## config.mk

```make
export PLATFORM = asap7
export DESIGN_NAME = glob_acc_strobe_seq_flat
export DESIGN_NICKNAME = d
export VERILOG_FILES = /design/src/rtl/glob_acc_strobe_seq_if.sv /design/src/rtl/glob_acc_strobe_seq.sv /design/src/flat_wrapper.sv
export SDC_FILE = /design/constraint.sdc
export NUM_CORES = 1
export LEC_CHECK = 0
export BUFFER_PORTS_ARGS = -buffer_cell BUFx2_ASAP7_75t_R
export CAP_MARGIN = 15
export CORE_MARGIN = 1.5
export CORE_UTILIZATION = 30
export CORNER = BC
export DETAILED_ROUTE_END_ITERATION = 10
export PLACE_DENSITY = 0.52
export SLEW_MARGIN = 20
export SYNTH_ARGS = -nofsm -noshare
export SYNTH_HDL_FRONTEND = slang
export SYNTH_SLANG_ARGS = --single-unit
```

## constraint.sdc

```tcl
# times in ps, capacitances in fF
create_clock -name CLK -period 210 [get_ports CLK]
set_clock_uncertainty 20 [all_clocks]
set_input_delay 10.5 -clock CLK [delete_from_list [all_inputs] [get_ports CLK]]
set_output_delay 10.5 -clock CLK [all_outputs]
set_load 3 [all_outputs]
```

## src/rtl/glob_acc_strobe_seq_if.sv

```systemverilog
// Control/strobe bundle between layer controller, strobe sequencer and global-accumulator pipe.
// Latency: n/a (wiring only).
// Backpressure: n/a; compute_done returns are the only flow control.
interface glob_acc_strobe_seq_if #(
  parameter int THR_W  = 8,
  parameter int BANK_W = 4
);
  // layer controller side
  logic              start;
  logic [5:0]        cfg_rows;
  logic [BANK_W-1:0] cfg_banks;
  logic              cfg_dense;
  logic              cfg_et_en;
  logic [THR_W-1:0]  cfg_et_thr;
  logic              busy;
  logic              job_done;
  logic              err_underflow;
  // global-accumulator pipe side
  logic              compute_done;
  logic [5:0]        ROW_INDEX;
  logic [THR_W-1:0]  ET_THRESHOLD;
  logic              RowIndex_Update;
  logic              BnkCtr_Clr;
  logic              BnkCtr_Latch;
  logic              GlbCtr_Latch;
  logic              MxPl_Sparse_Clr;
  logic              MxPl_Sparse_Latch;
  logic              MxPl_Dense_Clr;
  logic              MxPl_Dense_Latch;
  logic              ET_Thr_Latch;
  logic              ET_L1_Clr;
  logic              ET_L1_En;
  logic              ET_L3_En;

  // sequencer side
  modport slave (
    input  start, cfg_rows, cfg_banks, cfg_dense, cfg_et_en, cfg_et_thr, compute_done,
    output busy, job_done, err_underflow, ROW_INDEX, ET_THRESHOLD, RowIndex_Update,
           BnkCtr_Clr, BnkCtr_Latch, GlbCtr_Latch, MxPl_Sparse_Clr, MxPl_Sparse_Latch,
           MxPl_Dense_Clr, MxPl_Dense_Latch, ET_Thr_Latch, ET_L1_Clr, ET_L1_En, ET_L3_En
  );

  // controller / pipe side
  modport master (
    output start, cfg_rows, cfg_banks, cfg_dense, cfg_et_en, cfg_et_thr, compute_done,
    input  busy, job_done, err_underflow, ROW_INDEX, ET_THRESHOLD, RowIndex_Update,
           BnkCtr_Clr, BnkCtr_Latch, GlbCtr_Latch, MxPl_Sparse_Clr, MxPl_Sparse_Latch,
           MxPl_Dense_Clr, MxPl_Dense_Latch, ET_Thr_Latch, ET_L1_Clr, ET_L1_En, ET_L3_En
  );
endinterface

```

## src/rtl/glob_acc_strobe_seq.sv

```systemverilog
// Per-row strobe sequencer for the global-accumulator pipe, bounding rows in flight via compute_done.
// Latency: first ROW_START one cycle after accept; row period cfg_banks+3 cycles when not stalled.
// Backpressure: parks in WAIT while MAX_OUT rows are outstanding; start ignored while busy.
// Optional: define GACC_SEQ_PERF_EN to add perf_busy_cyc / perf_stall_cyc counters.
module glob_acc_strobe_seq #(
  parameter int THR_W   = 8,
  parameter int BANK_W  = 4,
  parameter int MAX_OUT = 4
) (
  input  logic CLK,
  input  logic RESET_N,
  glob_acc_strobe_seq_if.slave bus
`ifdef GACC_SEQ_PERF_EN
  ,
  output logic [31:0] perf_busy_cyc,
  output logic [31:0] perf_stall_cyc
`endif
);

  localparam logic [3:0] MAX_OUT_C = 4'(MAX_OUT);

  typedef enum logic [2:0] {
    S_IDLE, S_ROW_START, S_BANK, S_ROW_END, S_WAIT, S_DRAIN
  } state_t;

  state_t            state_q, state_d;
  logic [5:0]        row_q;
  logic [BANK_W-1:0] bank_q;
  logic [3:0]        out_q, out_d;
  logic [5:0]        cfg_rows_q;
  logic [BANK_W-1:0] cfg_banks_q;
  logic              cfg_dense_q;
  logic              cfg_et_en_q;
  logic [THR_W-1:0]  et_thr_q;
  logic              err_q;
  logic              accept;
  logic              row_end;

  logic job_done_c, riu_c, bclr_c, blat_c, glat_c, sclr_c, slat_c;
  logic dclr_c, dlat_c, ettl_c, l1c_c, l1e_c, l3e_c;

  assign accept  = (state_q == S_IDLE) && bus.start;
  assign row_end = (state_q == S_ROW_END);

  // outstanding-row count after this cycle: increment and return cancel, no decrement below zero
  always_comb begin
    out_d = out_q;
    if (row_end && !bus.compute_done)
      out_d = out_q + 4'd1;
    else if (!row_end && bus.compute_done && (out_q != 4'd0))
      out_d = out_q - 4'd1;
  end

  // state register
  always_ff @(posedge CLK or negedge RESET_N) begin
    if (!RESET_N) state_q <= S_IDLE;
    else          state_q <= state_d;
  end

  // next-state and Moore strobe decode (strobes depend on state and registers only)
  always_comb begin
    state_d    = state_q;
    job_done_c = 1'b0;
    riu_c      = 1'b0;
    bclr_c     = 1'b0;
    blat_c     = 1'b0;
    glat_c     = 1'b0;
    sclr_c     = 1'b0;
    slat_c     = 1'b0;
    dclr_c     = 1'b0;
    dlat_c     = 1'b0;
    ettl_c     = 1'b0;
    l1c_c      = 1'b0;
    l1e_c      = 1'b0;
    l3e_c      = 1'b0;
    case (state_q)
      S_IDLE: begin
        if (bus.start) state_d = S_ROW_START;
      end
      S_ROW_START: begin
        riu_c  = 1'b1;
        bclr_c = !cfg_dense_q;
        sclr_c = !cfg_dense_q;
        dclr_c = cfg_dense_q;
        l1c_c  = cfg_et_en_q;
        ettl_c = cfg_et_en_q && (row_q == 6'd0);
        state_d = S_BANK;
      end
      S_BANK: begin
        blat_c = !cfg_dense_q;
        if (bank_q == cfg_banks_q) state_d = S_ROW_END;
      end
      S_ROW_END: begin
        glat_c = !cfg_dense_q;
        slat_c = !cfg_dense_q;
        dlat_c = cfg_dense_q;
        l1e_c  = cfg_et_en_q;
        l3e_c  = cfg_et_en_q;
        if (row_q == cfg_rows_q)     state_d = S_DRAIN;
        else if (out_d == MAX_OUT_C) state_d = S_WAIT;
        else                         state_d = S_ROW_START;
      end
      S_WAIT: begin
        if (out_q < MAX_OUT_C) state_d = S_ROW_START;
      end
      S_DRAIN: begin
        job_done_c = (out_q == 4'd0);
        if (out_q == 4'd0) state_d = S_IDLE;
      end
      default: state_d = S_IDLE;
    endcase
  end

  // job config capture, row/bank counters, outstanding count and sticky underflow
  always_ff @(posedge CLK or negedge RESET_N) begin
    if (!RESET_N) begin
      row_q       <= '0;
      bank_q      <= '0;
      out_q       <= '0;
      cfg_rows_q  <= '0;
      cfg_banks_q <= '0;
      cfg_dense_q <= 1'b0;
      cfg_et_en_q <= 1'b0;
      et_thr_q    <= '0;
      err_q       <= 1'b0;
    end else begin
      if (accept) begin
        cfg_rows_q  <= bus.cfg_rows;
        cfg_banks_q <= bus.cfg_banks;
        cfg_dense_q <= bus.cfg_dense;
        cfg_et_en_q <= bus.cfg_et_en;
        et_thr_q    <= bus.cfg_et_thr;
        row_q       <= '0;
      end
      if (state_q == S_ROW_START) bank_q <= '0;
      if (state_q == S_BANK)      bank_q <= bank_q + BANK_W'(1);
      if (row_end && (row_q != cfg_rows_q)) row_q <= row_q + 6'd1;
      out_q <= out_d;
      if (bus.compute_done && !row_end && (out_q == 4'd0)) err_q <= 1'b1;
    end
  end

  assign bus.busy              = (state_q != S_IDLE);
  assign bus.job_done          = job_done_c;
  assign bus.err_underflow     = err_q;
  assign bus.ROW_INDEX         = row_q;
  assign bus.ET_THRESHOLD      = et_thr_q;
  assign bus.RowIndex_Update   = riu_c;
  assign bus.BnkCtr_Clr        = bclr_c;
  assign bus.BnkCtr_Latch      = blat_c;
  assign bus.GlbCtr_Latch      = glat_c;
  assign bus.MxPl_Sparse_Clr   = sclr_c;
  assign bus.MxPl_Sparse_Latch = slat_c;
  assign bus.MxPl_Dense_Clr    = dclr_c;
  assign bus.MxPl_Dense_Latch  = dlat_c;
  assign bus.ET_Thr_Latch      = ettl_c;
  assign bus.ET_L1_Clr         = l1c_c;
  assign bus.ET_L1_En          = l1e_c;
  assign bus.ET_L3_En          = l3e_c;

`ifdef GACC_SEQ_PERF_EN
  // saturating busy/stall cycle counters, cleared at accept and frozen once idle
  always_ff @(posedge CLK or negedge RESET_N) begin
    if (!RESET_N) begin
      perf_busy_cyc  <= '0;
      perf_stall_cyc <= '0;
    end else if (accept) begin
      perf_busy_cyc  <= '0;
      perf_stall_cyc <= '0;
    end else begin
      if ((state_q != S_IDLE) && (perf_busy_cyc != 32'hFFFF_FFFF))
        perf_busy_cyc <= perf_busy_cyc + 32'd1;
      if ((state_q == S_WAIT) && (perf_stall_cyc != 32'hFFFF_FFFF))
        perf_stall_cyc <= perf_stall_cyc + 32'd1;
    end
  end
`endif

endmodule

```

## src/flat_wrapper.sv

```systemverilog
// flat-port wrapper written by rule: the top's interface ports become plain ports
module glob_acc_strobe_seq_flat 
#(
  parameter int THR_W   = 8,
  parameter int BANK_W  = 4,
  parameter int MAX_OUT = 4
)
  (CLK, RESET_N, bus_start, bus_cfg_rows, bus_cfg_banks, bus_cfg_dense, bus_cfg_et_en, bus_cfg_et_thr, bus_compute_done, bus_busy, bus_job_done, bus_err_underflow, bus_ROW_INDEX, bus_ET_THRESHOLD, bus_RowIndex_Update, bus_BnkCtr_Clr, bus_BnkCtr_Latch, bus_GlbCtr_Latch, bus_MxPl_Sparse_Clr, bus_MxPl_Sparse_Latch, bus_MxPl_Dense_Clr, bus_MxPl_Dense_Latch, bus_ET_Thr_Latch, bus_ET_L1_Clr, bus_ET_L1_En, bus_ET_L3_En);
  glob_acc_strobe_seq_if #(.THR_W(THR_W), .BANK_W(BANK_W)) bus_i ();
  input  logic CLK;
  input  logic RESET_N;
  input wire logic [$bits(bus_i.start)-1:0] bus_start;
  input wire logic [$bits(bus_i.cfg_rows)-1:0] bus_cfg_rows;
  input wire logic [$bits(bus_i.cfg_banks)-1:0] bus_cfg_banks;
  input wire logic [$bits(bus_i.cfg_dense)-1:0] bus_cfg_dense;
  input wire logic [$bits(bus_i.cfg_et_en)-1:0] bus_cfg_et_en;
  input wire logic [$bits(bus_i.cfg_et_thr)-1:0] bus_cfg_et_thr;
  input wire logic [$bits(bus_i.compute_done)-1:0] bus_compute_done;
  output wire logic [$bits(bus_i.busy)-1:0] bus_busy;
  output wire logic [$bits(bus_i.job_done)-1:0] bus_job_done;
  output wire logic [$bits(bus_i.err_underflow)-1:0] bus_err_underflow;
  output wire logic [$bits(bus_i.ROW_INDEX)-1:0] bus_ROW_INDEX;
  output wire logic [$bits(bus_i.ET_THRESHOLD)-1:0] bus_ET_THRESHOLD;
  output wire logic [$bits(bus_i.RowIndex_Update)-1:0] bus_RowIndex_Update;
  output wire logic [$bits(bus_i.BnkCtr_Clr)-1:0] bus_BnkCtr_Clr;
  output wire logic [$bits(bus_i.BnkCtr_Latch)-1:0] bus_BnkCtr_Latch;
  output wire logic [$bits(bus_i.GlbCtr_Latch)-1:0] bus_GlbCtr_Latch;
  output wire logic [$bits(bus_i.MxPl_Sparse_Clr)-1:0] bus_MxPl_Sparse_Clr;
  output wire logic [$bits(bus_i.MxPl_Sparse_Latch)-1:0] bus_MxPl_Sparse_Latch;
  output wire logic [$bits(bus_i.MxPl_Dense_Clr)-1:0] bus_MxPl_Dense_Clr;
  output wire logic [$bits(bus_i.MxPl_Dense_Latch)-1:0] bus_MxPl_Dense_Latch;
  output wire logic [$bits(bus_i.ET_Thr_Latch)-1:0] bus_ET_Thr_Latch;
  output wire logic [$bits(bus_i.ET_L1_Clr)-1:0] bus_ET_L1_Clr;
  output wire logic [$bits(bus_i.ET_L1_En)-1:0] bus_ET_L1_En;
  output wire logic [$bits(bus_i.ET_L3_En)-1:0] bus_ET_L3_En;
  assign bus_i.start = bus_start;
  assign bus_i.cfg_rows = bus_cfg_rows;
  assign bus_i.cfg_banks = bus_cfg_banks;
  assign bus_i.cfg_dense = bus_cfg_dense;
  assign bus_i.cfg_et_en = bus_cfg_et_en;
  assign bus_i.cfg_et_thr = bus_cfg_et_thr;
  assign bus_i.compute_done = bus_compute_done;
  assign bus_busy = bus_i.busy;
  assign bus_job_done = bus_i.job_done;
  assign bus_err_underflow = bus_i.err_underflow;
  assign bus_ROW_INDEX = bus_i.ROW_INDEX;
  assign bus_ET_THRESHOLD = bus_i.ET_THRESHOLD;
  assign bus_RowIndex_Update = bus_i.RowIndex_Update;
  assign bus_BnkCtr_Clr = bus_i.BnkCtr_Clr;
  assign bus_BnkCtr_Latch = bus_i.BnkCtr_Latch;
  assign bus_GlbCtr_Latch = bus_i.GlbCtr_Latch;
  assign bus_MxPl_Sparse_Clr = bus_i.MxPl_Sparse_Clr;
  assign bus_MxPl_Sparse_Latch = bus_i.MxPl_Sparse_Latch;
  assign bus_MxPl_Dense_Clr = bus_i.MxPl_Dense_Clr;
  assign bus_MxPl_Dense_Latch = bus_i.MxPl_Dense_Latch;
  assign bus_ET_Thr_Latch = bus_i.ET_Thr_Latch;
  assign bus_ET_L1_Clr = bus_i.ET_L1_Clr;
  assign bus_ET_L1_En = bus_i.ET_L1_En;
  assign bus_ET_L3_En = bus_i.ET_L3_En;
  glob_acc_strobe_seq #(.THR_W(THR_W), .BANK_W(BANK_W), .MAX_OUT(MAX_OUT)) u_core (.CLK(CLK), .RESET_N(RESET_N), .bus(bus_i));
endmodule
```

==> summary.md, run 1 <==
| Metric | Value |
|---|---|
| Sequential fraction of the synthesis area | 0.457 |
| Worst path cell trace | BUFx3 > AND3x1 > AND2x2 > AND4x1 > BUFx3 |
| Setup repair after global routing missed its margin | yes |
| Setup violation total in the final timing report | 4 |
| P_int | 1.21 mW |
| Cts bufs inserted | 5 |
| Finished Cell Area | 50.8 um2 |
| CP startpoint kind | register |
| Max Slew Vio Count | 0 |
| Critical path arrival | 184 ps |
| Synth Cell Area | 31.6 um2 |
| # clock sinks | 38 |
| Chip width | 13.3 um |
| Residual DRC count | 0 |
| Routed WL | 800 um |
| Worst setup EP type | output port |
| Minimum clock period | 215 ps |
| Crit-path max FO | 6 |
| H-tree depth reported by CTS | 2 |
| Vias in the first global route | 2772 |
| M4 Use GR | 0.0232 |
| Gate power share | 0.637 |
| Register share of total power | 0.266 |
| Final core occ | 0.498 |
| Worst-path clk slew | 30 ps |
| CP delay by family, top | simple AND/OR/NAND/NOR gates |
| Port-buffer cells | 52 |
| Via count | 2833 |
| Final Cycle Share | 1.02 |
| WP buf/inv | 2 |
| Area of the core | 102 um2 |
| Worst hold path class | in2async |
| First-pass GRT wire length | 1.28 mm |
| Root Buffer | BUFx2 |
| Synth Flop Type | DFFASRHQNx1 |
| DP Area | 40.5 um2 |
| Critical Path RT | 180 ps |
| YS warnings | 1 |
| M2 GRT Util | 0.120 |
| Die area | 176 um2 |
| Power consumption | 1.96 mW |
| Worst r2r src | u_core.state_q[0]$_DFFE_PN0P_ |
| Wire per inst | 1.55 um |
| NetSw | 0.755 mW |
| Type of the worst setup path | reg2out |
| VDD IR max | 0.0133 V |
| Layer with the highest usage | M2 |
| Flops & latches, synth | 38 |
| RD Place Congestion | 0.525 |
| Largest net degree at the start of global routing | 41 |
| Failing checks | setup timing |
| Max_cap viols | 0 |
| DP HPWL | 511 um |
| 1st-pass router iterations | 4 |
| Initial Util | 0.309 |
| Mapped Cells | 228 |
| R2r endpoint | u_core.bus.ROW_INDEX[5]$_DFFE_PN0P_ |
| Netlist cell types | 27 |
| Fmax | 4650 MHz |
| Worst R2R Setup Slack | 4 ps |
| Worst-skew pair later-pin latency | 41 ps |
| Fraction of layout cells with a size suffix above 1 | 0.552 |
| Worst-case clock buffer depth | 2 |
| Post-route ant nets | 0 |
| Die height | 13.3 um |
| 1st-iter DRT viols | 52 |
| First element of the critical path | u_core.state_q[2]$_DFFE_PN0P_ |
| Area grow syn2layout | 61.0% |
| Avg Synthesized Cell Area | 0.138 um2 |
| Final worst slack | -4.89 ps |
| Slowest-stage cell, CP | DFFASRHQNx1 |
| Overflow after GRT | 0 |
| Critical Path Most Common Cell | BUFx3 |
| TritonCTS clock tree | done |
| Fraction of registers with async set/reset | 1.00 |
| Vias/cell | 5.49 |
| Num ports | 53 |
| N_diodes | 0 |
| Pre-CTS setup slack | 4.73 ps |
| Row cnt | 37 |
| Pwr/cell area | 38700 mW/mm2 |
| GR Util M3 | 0.111 |
| Run status | finished with violations |
| Worst slew margin | 0.593 |
| Worst Tran Pin Value | 130 ps |
| Fin. Hold Viols | 0 |
| Switching Share | 0.384 |
| Leakage | 29.0 nW |
| Crit path largest cell delay | 48 ps |
| Share of total power in the clock network | 0.097 |
| Worst r2r path cells | 6 |
| GRT Total Usage | 0.0551 |
| Final nets | 465 |
-- cell families after synthesis --
kind of cell / after synthesis / share of synthesized area
AOI/OAI and AO/OA: 53 / 0.166
buffers and inverters: 42 / 0.0726
xor gates and xnor gates: 14 / 0.0712
DFF: 38 / 0.457
other: 1 / 0.00139
and+or+nand+nor: 80 / 0.232
-- how the worst max path moves through the flow --
| stage | endpoint | slack, ps | cells after the start |
|---|---|---|---|
| floorplan | u_core.state_q[2]$_DFFE_PN0P_ | 2 | 6 |
| global route | bus_ET_Thr_Latch | -14 | 5 |
| detailed placement | u_core.state_q[2]$_DFFE_PN0P_ | 5 | 6 |
| finish | bus_ET_Thr_Latch | -5 | 5 |
| global placement | u_core.state_q[2]$_DFFE_PN0P_ | 6 | 6 |
| CTS | bus_ET_Thr_Latch | -6 | 5 |
-- Yosys cell counts, types with 3 or more instances --
library cell   n  area [um2]
NAND2x1        3       0.262
OR2x2          4       0.350
XNOR2x2       10        1.60
AO32x1         3       0.350
AND4x2         3       0.350
INVx1         30        1.31
AOI21x1        4       0.467
AND4x1         5       0.510
AO21x1        34        2.97
DFFASRHQNx1   38        14.4
AND3x1         7       0.612
AND2x2        13        1.14
BUFx2         10       0.729
NOR2x1        31        2.71
OA21x2         6       0.612
OAI21x1        4       0.467
OR3x1          7       0.612
XOR2x2         4       0.642
-- worst min-delay path: cells and delay by family --
| kind | cells | cell delay [ps] |
|---|---|---|
| buf+inv | 4 | 83 |
-- sequential cells by signal (all words and copies together) (netlist names) --
| name | count |
|---|---|
| u_core.bus.err_underflow | 1 |
| u_core.bank_q | 4 |
| u_core.cfg_rows_q | 6 |
| u_core.cfg_banks_q | 4 |
| u_core.state_q | 3 |
| u_core.cfg_et_en_q | 1 |
| u_core.cfg_dense_q | 1 |
| u_core.bus.ET_THRESHOLD | 8 |
| u_core.bus.ROW_INDEX | 6 |
| u_core.out_q | 4 |
-- metrics by stage --
step,setup TNS (ps),hold slack [ps],cells
after global routing,-104,0.764,516
final,-9.45,0.883,516
after CTS,-11.5,1.87,507
after floorplan,0,-26.4,265
after detailed placement,0,5.35,402
after global placement,0,5.28,402
-- timing repair --
action	in CTS	in global routing
hold endpoints to repair	66	0
hold buffers	87	0
setup buffers	11	7
setup endpoints to repair	13	39
pin swaps	5	11
resized for setup	10	18
cloned	0	2
-- placed cells by master, fill, tap and decap left out, types with 3 or more instances in the layout --
master       Yosys  routed
OAI21x1          4       4
OR3x1            7       7
BUFx6f           1       7
NOR2x1          31      26
AND4x1           5       4
NAND2x1          3       3
AND2x2          13      10
AOI21x1          4       5
BUFx3            0      37
AO21x1          34      34
AO32x1           3       3
AND2x4           0       3
INVx1           30      29
AND3x1           7       5
NOR2x2           1       6
AND4x2           3       4
OA21x2           6       6
OR2x2            4       4
XOR2x2           4       4
TIEHIx1          1      38
BUFx2           10     138
DFFASRHQNx1     38      38
XNOR2x2         10      10
-- routing by layer --
layer	wire, um	vias up
M5	19	0
M7	0	-
M1	-	1131
M2	326	1547
M6	0	0
M3	390	127
M4	64	28
-- power groups by stage --
stage,Clock (mW),Combinational (mW),Sequential [mW]
finish,0.190,1.25,0.523
global route,0.201,1.31,0.532
detailed placement,0,1.04,0.531
floorplan,0,0.777,0.532
global placement,0,1.03,0.532
CTS,0.193,1.14,0.517
-- cell type report --
cell class,count,area (um2)
clock buffer,7,0.773
multi-input combinational,148,15.6
clock inverter,1,0.0875
fill,546,51.2
timing repair buffer,179,14.7
tie,38,1.66
tap,74,2.16
sequential,38,14.4
inverter,31,1.43
Note: power is estimated with default switching activity, not from simulation.
==> inputs of run 2 (changes only) <==
--- a/config.mk
+++ b/config.mk
@@ -11,6 +11,7 @@
 export CORE_UTILIZATION = 30
 export CORNER = BC
 export DETAILED_ROUTE_END_ITERATION = 10
+export GPL_TIMING_DRIVEN = 0
 export PLACE_DENSITY = 0.52
 export SLEW_MARGIN = 20
 export SYNTH_ARGS = -nofsm -noshare
==> summary.md, run 2 (synthesized netlist as in run 1, its figures left out) <==
| Metric | Value |
|---|---|
| Worst slew margin | 0.565 |
| CP startpoint kind | register |
| Worst hold path class | in2async |
| Largest net degree at the start of global routing | 39 |
| Leakage | 27.6 nW |
| Crit-path max FO | 5 |
| Finished Cell Area | 49.4 um2 |
| First-pass GRT wire length | 1.26 mm |
| Final nets | 460 |
| Most frequent cells in the layout | 142 x BUFx2, 38 x DFFASRHQNx1, 38 x TIEHIx1 |
| Post-route ant nets | 0 |
| Worst setup EP type | output port |
| Critical path arrival | 188 ps |
| VDD IR max | 0.0103 V |
| Row cnt | 37 |
| Overflow after GRT | 0 |
| WL M3 | 371 um |
| N_diodes | 0 |
| Num ports | 53 |
| WP buf/inv | 3 |
| Routed WL | 758 um |
| Area of the core | 102 um2 |
| Setup violation total in the final timing report | 6 |
| Hold_ws | -0.740 ps |
| Fin. Hold Viols | 1 |
| Wire per inst | 1.49 um |
| Final core occ | 0.484 |
| Post-route insts no fill | 510 |
| Run status | finished with violations |
| RD Place Congestion | 0.506 |
| Slowest-stage cell, CP | DFFASRHQNx1 |
| First element of the critical path | u_core.state_q[2]$_DFFE_PN0P_ |
| Chip width | 13.3 um |
| Critical path depth | 6 |
| DP HPWL | 497 um |
| Most common cell after layout, fill and taps aside | BUFx2 |
| Fill cell count | 535 |
| Critical Path RT | 180 ps |
| Inst Count DP | 391 |
| Area grow syn2layout | 56.5% |
| Worst Tran Pin Value | 139 ps |
| Cts bufs inserted | 5 |
| H-tree depth reported by CTS | 2 |
| Crit path largest cell delay | 45 ps |
| Die height | 13.3 um |
| Worst path cell trace | BUFx6f > AND3x1 > BUFx3 > AND2x4 > AND4x1 > BUFx3 |
| Final Cycle Share | 1.04 |
| Die area | 176 um2 |
| 1st-iter DRT viols | 32 |
| Final worst slack | -8.66 ps |
| Residual DRC count | 0 |
| # clock sinks | 38 |
| Via count | 2766 |
| M2 WL | 310 um |
| Max_cap viols | 0 |
| CP delay by family, top | simple AND/OR/NAND/NOR gates |
| TritonCTS clock tree | done |
| 1st-pass router iterations | 3 |
| Fraction of layout cells with a size suffix above 1 | 0.537 |
| Power consumption | 1.84 mW |
| M4 WL post-DR | 53 um |
| Vias/cell | 5.42 |
| Max Slew Vio Count | 0 |
| Number of flip-flops in the largest register | 8 |
| Fmax | 4570 MHz |
| Worst-skew pair later-pin latency | 39 ps |
| Port-buffer cells | 52 |
| Worst r2r src | u_core.state_q[2]$_DFFE_PN0P_ |
| Type of the worst setup path | reg2out |
| Minimum clock period | 219 ps |
| Pwr/cell area | 37200 mW/mm2 |
| Failing checks | hold timing, setup timing |
| Worst-path clk slew | 26 ps |
| GRT Total Usage | 0.0536 |
| Initial Util | 0.309 |
| Worst-case clock buffer depth | 2 |
| Vias in the first global route | 2701 |
| Critical Path Most Common Cell | BUFx3 |
| Root Buffer | BUFx2 |
| Setup repair after global routing missed its margin | yes |
| Worst r2r path cells | 8 |
| DP Area | 39.1 um2 |
## run 2: path summary, 6_finish.rpt
path	to	slack [ps]
worst max-delay path	bus_ET_Thr_Latch	-9
worst min-delay path	u_core.bus.ROW_INDEX[3]$_DFFE_PN0P_	-0.7
worst max register to register	u_core.bus.ROW_INDEX[5]$_DFFE_PN0P_	-4
worst min register to register	u_core.bus.err_underflow$_DFFE_PN0P_	30
max in group asynchronous	u_core.bank_q[2]$_DFFE_PN0P_	136
min in group CLK	u_core.out_q[2]$_DFF_PN0_	2
## run 2: timing repair
| item | CTS | global route |
|---|---|---|
| hold buffers | 87 | 0 |
| gates cloned | 1 | 0 |
| pin swaps | 11 | 8 |
| gates resized for setup | 16 | 16 |
| endpoints found under the hold margin | 65 | 0 |
| setup buffers | 18 | 8 |
| setup endpoints to repair | 23 | 36 |
## run 2: report_power, final
group | internal, mW | switching, mW | leakage, nW
Clock | 0.0564 | 0.0933 | 0.419
Sequential | 0.417 | 0.110 | 4.25
Combinational | 0.640 | 0.523 | 22.9
Total | 1.11 | 0.726 | 27.6
## run 2: worst reg2reg max path, stage delays in order (launching register included)
cell and delay, ps:
DFFASRHQNx1 45, BUFx6f 16, BUFx6f 14, INVx5 5, OR3x2 29, AOI21x1 23
NOR2x2 18, AO21x1 18, AO32x1 22
## run 2: routing by layer
| layer | vias to the layer above | part of all wire | track usage |
|---|---|---|---|
| M7 | - | 0 | 0 |
| M6 | 0 | 0 | 0 |
| M3 | 104 | 0.49 | 0.109 |
| M2 | 1511 | 0.41 | 0.115 |
| M1 | 1120 | - | - |
| M4 | 31 | 0.070 | 0.0214 |
| M5 | 0 | 0.030 | 0.0153 |
## run 2: per-stage QoR
step	setup slack (ps)	TNS, ps
global route	-15.3	-61.8
finish	-8.66	-21.0
floorplan	1.62	0
detailed placement	-12.6	-76.9
CTS	-11.1	-32.2
global placement	-13.7	-77.7
## run 2: final cells by class
type                            count  area, um2  share of cell area
Buffer                             10       1.08              0.0218
Clock buffer                        6      0.539              0.0109
Clock inverter                      1     0.0729             0.00148
Inverter                           31       1.44              0.0292
Multi-Input combinational cell    148       15.4               0.311
Sequential cell                    38       14.4               0.292
Tap cell                           74       2.16              0.0437
Tie cell                           38       1.66              0.0337
Timing Repair Buffer              164       12.7               0.257
==> inputs of run 3 (changes only) <==
--- a/config.mk
+++ b/config.mk
@@ -8,11 +8,11 @@
 export BUFFER_PORTS_ARGS = -buffer_cell BUFx2_ASAP7_75t_R
 export CAP_MARGIN = 15
 export CORE_MARGIN = 1.5
-export CORE_UTILIZATION = 30
+export CORE_UTILIZATION = 47
 export CORNER = BC
 export DETAILED_ROUTE_END_ITERATION = 10
 export GPL_TIMING_DRIVEN = 0
-export PLACE_DENSITY = 0.52
+export PLACE_DENSITY = 0.74
 export SLEW_MARGIN = 20
 export SYNTH_ARGS = -nofsm -noshare
 export SYNTH_HDL_FRONTEND = slang
==> summary.md, run 3 (synthesized netlist as in run 1, its figures left out) <==
| Metric | Value |
|---|---|
| Worst setup EP type | output port |
| Max_cap viols | 0 |
| Switching Share | 0.394 |
| Largest net degree at the start of global routing | 39 |
| Crit-path max FO | 5 |
| Final Cycle Share | 1.04 |
| Via count | 2874 |
| Minimum clock period | 219 ps |
| Post-route ant nets | 0 |
| Root Buffer | BUFx2 |
| Fraction of layout cells with a size suffix above 1 | 0.535 |
| Failing checks | setup timing |
| Slowest-stage cell, CP | DFFASRHQNx1 |
| Number of flip-flops in the largest register | 8 |
| WP buf/inv | 3 |
| Setup violation total in the final timing report | 7 |
| Vias/cell | 5.84 |
| Most common cell after layout, fill and taps aside | BUFx2 |
| Wire per inst | 1.69 um |
| H-tree depth reported by CTS | 2 |
| Area of the core | 63.8 um2 |
| Critical Path RT | 180 ps |
| Vias in the first global route | 2760 |
| N_diodes | 0 |
| TritonCTS clock tree | done |
| Gate power share | 0.614 |
| 1st-pass router iterations | 3 |
| Chip width | 11.2 um |
| Share of total power in the clock network | 0.105 |
| Most frequent cells in the layout | 145 x BUFx2, 38 x DFFASRHQNx1, 38 x TIEHIx1 |
| Routed WL | 831 um |
| Pwr/cell area | 38500 mW/mm2 |
| Leakage | 27.0 nW |
| First-pass GRT wire length | 1.31 mm |
| RD Place Congestion | 0.561 |
| DP HPWL | 488 um |
| Worst-skew pair later-pin latency | 40 ps |
| Register share of total power | 0.281 |
| Critical Path Most Common Cell | BUFx3 |
| Inst Count DP | 375 |
| Overflow after GRT | 0 |
| Critical path arrival | 188 ps |
| DP Area | 38.7 um2 |
| Die height | 11.2 um |
| Post-route insts no fill | 492 |
| Worst-path clk slew | 28 ps |
| Type of the worst setup path | reg2out |
| Max Slew Vio Count | 0 |
| Final worst slack | -8.67 ps |
| Final nets | 457 |
| NetSw | 0.737 mW |
| Worst path cell trace | BUFx6f > AND3x1 > BUFx3 > AND2x4 > AND4x1 > BUFx3 |
| CP delay by family, top | simple AND/OR/NAND/NOR gates |
| Row cnt | 29 |
| Fin. Hold Viols | 0 |
| Num ports | 53 |
| Initial Util | 0.494 |
| Area grow syn2layout | 54.3% |
| Worst hold path class | in2reg |
| Run status | finished with violations |
| Die area | 125 um2 |
| 1st-iter DRT viols | 58 |
| Residual DRC count | 0 |
| Cts bufs inserted | 5 |
| CP startpoint kind | register |
| P_int | 1.14 mW |
| Crit path largest cell delay | 46 ps |
| # clock sinks | 38 |
| Worst slew margin | 0.608 |
| TNS Setup | -24.5 ps |
| GRT Total Usage | 0.0819 |
| VDD IR max | 0.00822 V |
| Power consumption | 1.87 mW |
| Worst-case clock buffer depth | 2 |
| Fmax | 4570 MHz |
| Port-buffer cells | 52 |
| Finished Cell Area | 48.7 um2 |
| Setup repair after global routing missed its margin | yes |
| Worst Tran Pin Value | 126 ps |
| Hold_ws | 7.79 ps |
run 3: cell count changes in the layout (fill, tap and decap cells not counted):
cell    change
INVx1       +1
INVx2       -1
BUFx4f      -2
BUFx12      +2
BUFx8       -1
BUFx6f      -3
AO22x2      +1
BUFx2       +3
BUFx3       -1
AO22x1      -1
run 3: worst reg2reg max path, delay by kind of cell, from the launching register on:
kind                   cells  stage delay [ps]
AOI/OAI and AO/OA          3               63
DFF                        1               46
and+or+nand+nor            2               44
buffers and inverters      3               37
run 3: power by group through the flow:
| stage | Clock (mW) | Combinational, mW | Sequential (mW) |
|---|---|---|---|
| finish | 0.196 | 1.15 | 0.526 |
| global route | 0.206 | 1.19 | 0.533 |
| CTS | 0.198 | 1.10 | 0.522 |
| detailed placement | 0 | 0.932 | 0.548 |
| global placement | 0 | 0.924 | 0.547 |
| floorplan | 0 | 0.777 | 0.532 |
run 3: final cells by class:
| type | instances | area [um2] |
|---|---|---|
| Clock inverter | 1 | 0.0729 |
| Timing Repair Buffer | 161 | 12.2 |
| Tap cell | 58 | 1.69 |
| Multi-Input combinational cell | 148 | 15.4 |
| Buffer | 10 | 0.991 |
| Sequential cell | 38 | 14.4 |
| Inverter | 31 | 1.43 |
| Fill cell | 288 | 15.2 |
| Tie cell | 38 | 1.66 |
| Clock buffer | 7 | 0.831 |
run 3: timing repair:
item | 4_1_cts | 5_1_grt
pin swaps | 6 | 4
endpoints found under the hold margin | 65 | 1
resized for setup | 14 | 8
cloned | 1 | 0
setup endpoints to repair | 23 | 16
setup buffers | 15 | 5
hold buffers | 88 | 1
run 3: path summary, 6_finish.rpt:
path                                                      start                                     end  slack, ps  depth (start not counted)
max in group asynchronous                               RESET_N            u_core.bank_q[3]$_DFFE_PN0P_        125                          5
min in group asynchronous                               RESET_N  u_core.bus.ET_THRESHOLD[0]$_DFFE_PN0P_         14                          5
setup / recovery                  u_core.state_q[2]$_DFFE_PN0P_                        bus_ET_Thr_Latch         -9                          6
hold reg to reg            u_core.bus.err_underflow$_DFFE_PN0P_    u_core.bus.err_underflow$_DFFE_PN0P_         30                          2
setup reg to reg                  u_core.state_q[2]$_DFFE_PN0P_     u_core.bus.ROW_INDEX[5]$_DFFE_PN0P_         -1                          8
hold / removal                                bus_cfg_et_thr[6]  u_core.bus.ET_THRESHOLD[6]$_DFFE_PN0P_          8                          6
run 3: metrics by stage:
stage | worst slack (ps) | utilization
finish | -8.67 | 0.762
global placement | -11.8 | 0.606
CTS | -11.9 | 0.749
floorplan | 1.62 | -
detailed placement | -11.8 | 0.606
global route | -16.6 | 0.762
run 3: routing by layer:
layer,share of wire,GRT usage,up-vias,wire length [um]
M1,-,-,1115,-
M6,0,0,0,0
M2,0.32,0.156,1522,269
M7,0,0,-,0
M4,0.12,0.0368,44,96
M3,0.52,0.176,193,430
M5,0.042,0.0293,0,35
